<file path="config.mk">
export PLATFORM = ihp-sg13g2
export DESIGN_NAME = boot_loader
export DESIGN_NICKNAME = d
export VERILOG_FILES = /design/src/rtl/boot_loader.sv
export SDC_FILE = /design/constraint.sdc
export NUM_CORES = 1
export LEC_CHECK = 0
export BUFFER_PORTS_ARGS = -buffer_cell sg13g2_buf_2
export CAP_MARGIN = 20
export CORE_MARGIN = 24
export CORE_UTILIZATION = 55
export CTS_BUF_LIST = sg13g2_buf_8
export DETAILED_ROUTE_END_ITERATION = 7
export GPL_ROUTABILITY_DRIVEN = 0
export PLACE_DENSITY = 0.87
export SLEW_MARGIN = 20
export SYNTH_ARGS = -nofsm -noshare
export SYNTH_HDL_FRONTEND = slang
export SYNTH_SLANG_ARGS = --single-unit
</file>
<file path="constraint.sdc">
create_clock -name clock -period 1.7 [get_ports clock]
set_input_delay 0.17 -clock clock [delete_from_list [all_inputs] [get_ports clock]]
set_output_delay 0.17 -clock clock [all_outputs]
set_load 0.05 [all_outputs]
</file>
<file path="src/rtl/boot_loader.sv">
// boot_loader
//   Boot sequencer. On a start pulse it copies IMAGE_WORDS words from a
//   handshaked boot source into instruction memory through active-low
//   CS/WE/OE strobes. When VERIFY is set it reads back and compares each word.
//   The CPU is held in reset (cpu_reset_n=0) until the whole image is loaded.
//
// Ports
//   clock, reset_n       rising-edge clock, asynchronous active-low reset
//   start                one-cycle pulse, accepted only in IDLE/DONE/ERROR
//   src_req/src_addr     source request and word index (0..IMAGE_WORDS-1)
//   src_valid/src_data   source response, honoured in the same cycle
//   mem_addr/mem_wdata   memory address / write data
//   mem_rdata            memory read data, valid the cycle after oe_n low
//   mem_cs_n/we_n/oe_n   active-low memory strobes
//   busy/done/error      load status; done/error are sticky until start/reset
//   error_code/err_addr  01 verify mismatch, 10 source timeout; failing address
//   cpu_reset_n          control-unit reset, high only in DONE
//   dbg_state            current FSM state, for observation only
//
// Source handshake: while src_req is high the block holds src_addr stable and
// accepts the word on the first rising edge where src_valid is high; src_req
// drops on that same edge. src_valid is ignored while src_req is low.
module boot_loader #(
    parameter int                    ADDR_WIDTH  = 32,
    parameter int                    DATA_WIDTH  = 32,
    parameter int                    IMAGE_WORDS = 256,
    parameter logic [ADDR_WIDTH-1:0] BASE_ADDR   = '0,
    parameter int                    ADDR_STRIDE = 1,
    parameter int                    VERIFY      = 1,
    parameter int                    SRC_TIMEOUT = 64
) (
    input  logic                  clock,
    input  logic                  reset_n,
    input  logic                  start,
    output logic                  src_req,
    output logic [ADDR_WIDTH-1:0] src_addr,
    input  logic                  src_valid,
    input  logic [DATA_WIDTH-1:0] src_data,
    output logic [ADDR_WIDTH-1:0] mem_addr,
    output logic [DATA_WIDTH-1:0] mem_wdata,
    input  logic [DATA_WIDTH-1:0] mem_rdata,
    output logic                  mem_cs_n,
    output logic                  mem_we_n,
    output logic                  mem_oe_n,
    output logic                  busy,
    output logic                  done,
    output logic                  error,
    output logic [1:0]            error_code,
    output logic [ADDR_WIDTH-1:0] err_addr,
    output logic                  cpu_reset_n,
    output logic [2:0]            dbg_state
);

    typedef enum logic [2:0] {
        S_IDLE  = 3'd0,
        S_FETCH = 3'd1,
        S_WRITE = 3'd2,
        S_VRD   = 3'd3,
        S_VCMP  = 3'd4,
        S_DONE  = 3'd5,
        S_ERROR = 3'd6
    } state_t;

    localparam int TCNT_W = (SRC_TIMEOUT > 1) ? $clog2(SRC_TIMEOUT) : 1;
    localparam logic [TCNT_W-1:0]     TCNT_LAST = TCNT_W'(SRC_TIMEOUT - 1);
    localparam logic [ADDR_WIDTH-1:0] IDX_LAST  = ADDR_WIDTH'(IMAGE_WORDS - 1);
    localparam logic [ADDR_WIDTH-1:0] STRIDE    = ADDR_WIDTH'(ADDR_STRIDE);

    state_t                state;
    logic [ADDR_WIDTH-1:0] idx;
    logic [TCNT_W-1:0]     tcnt;
    // Running memory address of the current word; wraps naturally.
    logic [ADDR_WIDTH-1:0] addr_cur;

    assign src_addr  = idx;
    assign dbg_state = state;

    always_ff @(posedge clock or negedge reset_n) begin
        if (!reset_n) begin
            state       <= S_IDLE;
            idx         <= '0;
            tcnt        <= '0;
            addr_cur    <= BASE_ADDR;
            src_req     <= 1'b0;
            mem_addr    <= '0;
            mem_wdata   <= '0;
            mem_cs_n    <= 1'b1;
            mem_we_n    <= 1'b1;
            mem_oe_n    <= 1'b1;
            busy        <= 1'b0;
            done        <= 1'b0;
            error       <= 1'b0;
            error_code  <= 2'b00;
            err_addr    <= '0;
            cpu_reset_n <= 1'b0;
        end else begin
            case (state)
                S_IDLE, S_DONE, S_ERROR: begin
                    if (start) begin
                        state       <= S_FETCH;
                        idx         <= '0;
                        tcnt        <= '0;
                        addr_cur    <= BASE_ADDR;
                        src_req     <= 1'b1;
                        busy        <= 1'b1;
                        done        <= 1'b0;
                        error       <= 1'b0;
                        error_code  <= 2'b00;
                        err_addr    <= '0;
                        cpu_reset_n <= 1'b0;
                    end
                end

                S_FETCH: begin
                    // A word arriving on the last allowed cycle still wins
                    // over the timeout.
                    if (src_valid) begin
                        state     <= S_WRITE;
                        src_req   <= 1'b0;
                        mem_wdata <= src_data;
                        mem_addr  <= addr_cur;
                        mem_cs_n  <= 1'b0;
                        mem_we_n  <= 1'b0;
                    end else if (tcnt == TCNT_LAST) begin
                        state      <= S_ERROR;
                        src_req    <= 1'b0;
                        busy       <= 1'b0;
                        error      <= 1'b1;
                        error_code <= 2'b10;
                    end else begin
                        tcnt <= tcnt + 1'b1;
                    end
                end

                S_WRITE: begin
                    mem_we_n <= 1'b1;
                    if (VERIFY != 0) begin
                        // Keep chip select low and turn straight into a read.
                        state    <= S_VRD;
                        mem_oe_n <= 1'b0;
                    end else begin
                        mem_cs_n <= 1'b1;
                        if (idx == IDX_LAST) begin
                            state       <= S_DONE;
                            busy        <= 1'b0;
                            done        <= 1'b1;
                            cpu_reset_n <= 1'b1;
                        end else begin
                            state    <= S_FETCH;
                            idx      <= idx + 1'b1;
                            tcnt     <= '0;
                            addr_cur <= addr_cur + STRIDE;
                            src_req  <= 1'b1;
                        end
                    end
                end

                S_VRD: begin
                    state    <= S_VCMP;
                    mem_cs_n <= 1'b1;
                    mem_oe_n <= 1'b1;
                end

                S_VCMP: begin
                    // mem_wdata still holds the word that was just written.
                    if (mem_rdata != mem_wdata) begin
                        state      <= S_ERROR;
                        busy       <= 1'b0;
                        error      <= 1'b1;
                        error_code <= 2'b01;
                        err_addr   <= mem_addr;
                    end else if (idx == IDX_LAST) begin
                        state       <= S_DONE;
                        busy        <= 1'b0;
                        done        <= 1'b1;
                        cpu_reset_n <= 1'b1;
                    end else begin
                        state    <= S_FETCH;
                        idx      <= idx + 1'b1;
                        tcnt     <= '0;
                        addr_cur <= addr_cur + STRIDE;
                        src_req  <= 1'b1;
                    end
                end

                default: begin
                    state <= S_IDLE;
                end
            endcase
        end
    end

endmodule

</file>
==> summary.md, run 1 <==
| Metric | Value |
|---|---|
| Vias in the first global route | `8021` |
| Chip width | `~220 um` |
| CP arrival | `approximately 1.9 ns` |
| # IOs | `209` |
| Total Neg Setup Slack | `0 ns` |
| Area Overhead vs Synth | `22.9%` |
| Worst-case vdd ir drop | `10.5 mV` |
| Global-route wire length before repair | `~56000 um` |
| Static leakage | `around 0.71 uW` |
| Final Setup Violations | `0` |
| Die height | `roughly 220 um` |
| Startpoint types | `flip-flop` |
| Crit path max fanout | `8` |
| Fmax | `0.601 GHz` |
| Routed wire length | `between 30000 and 40000 um` |
| Top sig layer | `Metal4` |
| Final Hold Fails | `0` |
| Tap Count | `0` |
| CTS tree | `done` |
| Syn nets | `about 1000` |
| Most frequent cells after synthesis | `dfrbpq_1 (178), nand2_1 (97), o21ai_1 (86)` |
| Row cnt | `45` |
| Max-fanout violation count | `1` |
| Congestion Overflow GR | `0` |
| Worst Path Class, Setup | `flip-flop to flip-flop` |
| Final worst path period share | `0.978` |
| Post-route core utilization | `0.694` |
| Clock slew at reported path FFs | `around 0.03 ns` |
| Hold crit path type | `primary input to flip-flop` |
| Nets | `1349` |
| Worst slack, placed | `0.0182 ns` |
| Routed Antenna Nets | `0` |
| Crit path time final | `~1.7 ns` |
| Failing checks | `fanout limit` |
| Share of the synthesized area in the top cell type | `0.523` |
| Pin count of the biggest net entering global routing | `17` |
| Initial drt markers | `between 500 and 600` |
| Metal4 routed WL | `around 1300 um` |
| Detailed Routing Iterations Pass 1 | `8` |
| Post-DR vias/cell | `6.18` |
| Top area cells in the synthesized netlist | `dfrbpq_1 (52%), mux2_1 (9.0%), o21ai_1 (4.7%)` |
| Register area share after synthesis | `0.523` |
| Synth Cell Area | `between 15000 and 20000 sq um` |
| Drt drc | `0` |
| Warnings from Yosys | `1` |
| Worst setup EP type | `flip-flop` |
| RSZ-0062 raised after global routing | `true` |
| Final instance area | `20500 sq um` |
| Final Max Tran Viols | `0` |
| Area leader, netlist | `dfrbpq_1` |
| Critical path required time | `around 1.9 ns` |
| Clk Latency, worst-skew pair | `between 0.3 and 0.4 ns` |
| Placed Area | `19000 sq um` |
| Max_cap viols | `0` |
| Post-DP HPWL | `around 30000 um` |
| WL/cell | `approximately 29 um` |
| Slew HR | `0.877` |
| Die area | `just under 50000 sq um` |
| Metal3 WL | `16300 um` |
| Sink Count | `about 180` |
| Final hold slack | `0.0521 ns` |
| Initial antenna violation count | `0` |
| Number of library cell types mapped by synthesis | `33` |
| Layout cell share with drive strength beyond 1 | `0.251` |
| Yosys reg bits | `178` |
| PortBufs | `around 210` |
| Min setup slack post-route | `about 0.037 ns` |
| Post-Synthesis Cells | `950` |
| Starting Density | `0.565` |
| CTS Hold Bufs | `0` |
| Outcome | `finished with violations` |
| CTS root buf | `buf_8` |
| Count leader, synth | `dfrbpq_1` |
| TritonCTS Buffers | `49` |
| Core area | `between 20000 and 30000 sq um` |
| CTS H-tree lvls | `5` |
| Worst-Margin Slew | `between 0.3 and 0.4 ns` |
| Pwr/cell area | `694 nW/um^2` |
| Setup Skew | `roughly 0.0069 ns` |
| Main synth FF type | `dfrbpq_1` |
| Total global-route track usage | `0.0984` |
| Max Root-Sink Buffers | `3` |
| Routed Metal2 length | `19700 um` |
| Number of inserted diodes | `0` |
| Via count | `~8000` |
| Mean post-synth cell area | `roughly 18 sq um` |
## cells in the final DEF (no fill, tap or decap), drive strengths merged, types with 29 or more instances in the layout
master	instances
o21ai	86
buf	408
xor2	33
dfrbpq	178
nand3	29
nor4	36
nor2	38
inv	86
nand4	29
a21oi	31
nand2	97
mux2	83
## routing by layer
metal / track usage / vias to the layer above
Metal5: 0 / -
Metal4: 0.00351 / 0
Metal3: 0.153 / 206
Metal2: 0.248 / 3677
Metal1: - / 4103
## critical path: stages, from the launching register on
cell      delay, ns
dfrbpq_1       0.23
xor2_1         0.14
nor4_2         0.18
nand4_1        0.15
buf_2          0.18
buf_1          0.15
nor4_2         0.21
buf_2          0.15
a21oi_1        0.07
nand2b_1       0.09
## timing repair
| item | 4_1_cts | 5_1_grt |
|---|---|---|
| gates resized for setup | 0 | 20 |
| setup buffers | 0 | 6 |
| setup endpoints to repair | 0 | 87 |
## state kept, by name, summed over array words and instances, names as in the netlist, 2 cells and up
signal,count
addr_cur,32
dbg_state,3
err_addr,32
error_code,2
mem_addr,32
mem_wdata,32
src_addr,32
tcnt,6
## final cells by class
| class | count | area (sq um) |
|---|---|---|
| Fill cell | 1338 | 9050 |
| Sequential cell | 178 | 8720 |
| Multi-Input combinational cell | 621 | 6950 |
| Timing Repair Buffer | 359 | 3210 |
| Clock buffer | 49 | 1160 |
| Inverter | 72 | 392 |
| Clock inverter | 14 | 76.2 |
## cell families (layout without fill, tap and decap cells)
| family | after synthesis | count (layout) | share of synthesized area |
|---|---|---|---|
| AND/OR/NAND/NOR | 340 | 340 | 0.192 |
| flip-flops | 178 | 178 | 0.523 |
| AO/OA/AOI/OAI | 165 | 165 | 0.0979 |
| buffers and inverters | 151 | 494 | 0.0690 |
| multiplexers | 83 | 83 | 0.0902 |
| XOR/XNOR | 33 | 33 | 0.0287 |
## through the flow
stage               total power, uW  std cells
floorplan                      9490        950
global placement              10700       1224
detailed placement            10800       1224
CTS                           14100       1287
global route                  14800       1293
finish                        14200       1293
## power by group
part / internal, uW / switching [uW] / total, uW
Clock: 2130 / 1230 / 3360
Combinational: 1420 / 2490 / 3900
Sequential: 6570 / 392 / 6970
## final timing paths
kind / from / endpoint / slack, ns / cells after the start
worst max-delay path: mem_wdata[1] / addr_cur[12] / 0.04 / 9
worst min-delay path: src_data[24] / mem_wdata[24] / 0.05 / 2
worst max register to register: mem_wdata[1] / addr_cur[12] / 0.04 / 9
worst min register to register: mem_addr[18] / err_addr[18] / 0.29 / 2
max in group asynchronous: reset_n / error_code[1] / 0.94 / 4
min in group asynchronous: reset_n / err_addr[28] / 0.14 / 1
No activity file was read; power rests on OpenSTA's default activity.
==> inputs of run 2 (changes only) <==
Settings changed: GPL_TIMING_DRIVEN set to 0, SLEW_MARGIN 20 to 25.
==> summary.md, run 2 (synthesis gave the netlist of run 1 again) <==
| Metric | Value |
|---|---|
| Routed wire length | `around 44000 um` |
| Max Root-Sink Buffers | `3` |
| Min setup slack post-route | `-0.0560 ns` |
| Routed Antenna Nets | `0` |
| Initial drt markers | `approximately 670` |
| Most frequent cells in the layout | `buf_2 (279), dfrbpq_1 (159), buf_1 (112)` |
| Fmax | `about 0.57 GHz` |
| Final Setup Violations | `10` |
| RSZ-0062 raised after global routing | `true` |
| Final hold slack | `between 0.04 and 0.05 ns` |
| Post-DR vias/cell | `6.44` |
| Crit path time final | `around 1.8 ns` |
| Detailed Routing Iterations Pass 1 | `5` |
| Final Max Tran Viols | `0` |
| Row cnt | `45` |
| Slew HR | `0.888` |
| Worst-Margin Slew | `about 0.28 ns` |
| Pwr/cell area | `about 690 nW/um^2` |
| TritonCTS Buffers | `49` |
| Static leakage | `approximately 0.68 uW` |
| WL/cell | `32.3 um` |
| Clock slew at reported path FFs | `about 0.030 ns` |
| Chip width | `~220 um` |
| Core area | `29600 sq um` |
| Layout cell share with drive strength beyond 1 | `0.315` |
| Critical path, cell by cell | `xor2_1 > nor4_2 > nand4_1 > buf_4 > buf_8 > buf_16 > nor4_2 > buf_8 > buf_16 > buf_1 > nand3b_1 > o21ai_1` |
| Worst-case vdd ir drop | `roughly 9.2 mV` |
| Sink Count | `178` |
| Worst slack, placed | `-0.537 ns` |
| Hold crit path type | `primary input to flip-flop` |
| Final Hold Fails | `0` |
| Outcome | `finished with violations` |
| Post-DP HPWL | `32600 um` |
| Congestion Overflow GR | `0` |
| PortBufs | `between 200 and 250` |
| Crit path max fanout | `8` |
| Setup Skew | `~0.012 ns` |
| Initial antenna violation count | `0` |
| Clk Latency, worst-skew pair | `between 0.3 and 0.4 ns` |
| CP max-delay cell | `nand4_1` |
| Die height | `roughly 220 um` |
| Worst Path Class, Setup | `flip-flop to flip-flop` |
| Filler Cells Inserted | `~1200` |
| Vias in the first global route | `8505` |
| Total global-route track usage | `0.114` |
| Tap Count | `0` |
| CTS H-tree lvls | `5` |
| CTS Hold Bufs | `0` |
| Max_cap viols | `0` |
| Die area | `49400 sq um` |
| Pin count of the biggest net entering global routing | `17` |
| Global-route wire length before repair | `63500 um` |
| Nets | `between 1000 and 1500` |
| Most common library cell in the layout ignoring fill and taps | `buf_2` |
| Max-fanout violation count | `1` |
| CP arrival | `about 1.9 ns` |
| CTS tree | `done` |
| Worst setup EP type | `flip-flop` |
| Final worst path period share | `1.03` |
| Internal reg-to-reg setup slack | `-0.06 ns` |
| Number of inserted diodes | `0` |
| Area Overhead vs Synth | `29.3%` |
| Worst path max stage delay | `between 0.2 and 0.25 ns` |
| Drt drc | `0` |
| Starting Density | `0.565` |
| Startpoint types | `flip-flop` |
| Via count | `about 9000` |
| # IOs | `209` |
| CTS root buf | `buf_8` |
| Critical path required time | `1.88 ns` |
| Failing checks | `fanout limit, setup timing` |
-- run 2: changes by cell type in the layout (fill, tap and decap cells not counted), sizes merged --
| cell | change |
|---|---|
| buf | +71 |
-- run 2: final timing paths --
kind                               start  cells after the start       endpoint
setup / recovery           mem_wdata[31]                     12    src_addr[1]
hold / removal              src_data[27]                      2  mem_wdata[27]
setup reg to reg           mem_wdata[31]                     12    src_addr[1]
hold reg to reg             err_addr[11]                      2   err_addr[11]
max in group asynchronous        reset_n                      7   err_addr[26]
min in group asynchronous        reset_n                      3   addr_cur[27]
-- run 2: where the power goes --
group          switching [uW]  internal, uW
clock                    1260          2130
combinational            2790          1670
sequential                363          6610
-- run 2: what timing repair did --
action	4_1_cts	5_1_grt
setup endpoints to repair	163	111
pin swaps	24	34
setup buffers	34	32
cloned	0	0
resized for setup	76	82
-- run 2: routing by layer --
metal / global-route usage / wire length, um / vias up / share of wire
Metal1: - / - / 4250 / -
Metal5: 0 / 121 / - / 0.0028
Metal4: 0.00827 / 3450 / 19 / 0.078
Metal2: 0.284 / 21800 / 4018 / 0.50
Metal3: 0.176 / 18600 / 503 / 0.42
-- run 2: worst max-delay path: cells and delay by family, from the launching register on --
family | cells | cell delay [ns]
AND/OR/NAND/NOR | 4 | 0.67
buffers and inverters | 6 | 0.58
flip-flops | 1 | 0.19
XOR/XNOR | 1 | 0.13
AO/OA/AOI/OAI | 1 | 0.05
-- run 2: area by class of cell --
cell class	instances	area (sq um)	area share
plain buffers	78	758	0.0351
inverters	72	392	0.0182
multi-input cells	621	7040	0.326
flip-flops and latches	178	8750	0.406
clock inverters	14	76.2	0.00353
repair buffers	352	3410	0.158
clock buffers	49	1160	0.0535
-- run 2: stage by stage --
stage / setup TNS (ns) / cells / util / power, uW / area [sq um]
2_1_floorplan: 0 / 950 / - / 9490 / 16700
4_1_cts: -0.0128 / 1334 / 0.708 / 14600 / 20900
3_5_place_dp: -47.78 / 1238 / 0.648 / 11000 / 19200
3_3_place_gp: -151.37 / 1158 / 0.628 / 10700 / 18600
5_1_grt: -2.31 / 1364 / 0.730 / 15300 / 21600
6_report: -0.295 / 1364 / 0.730 / 14800 / 21600
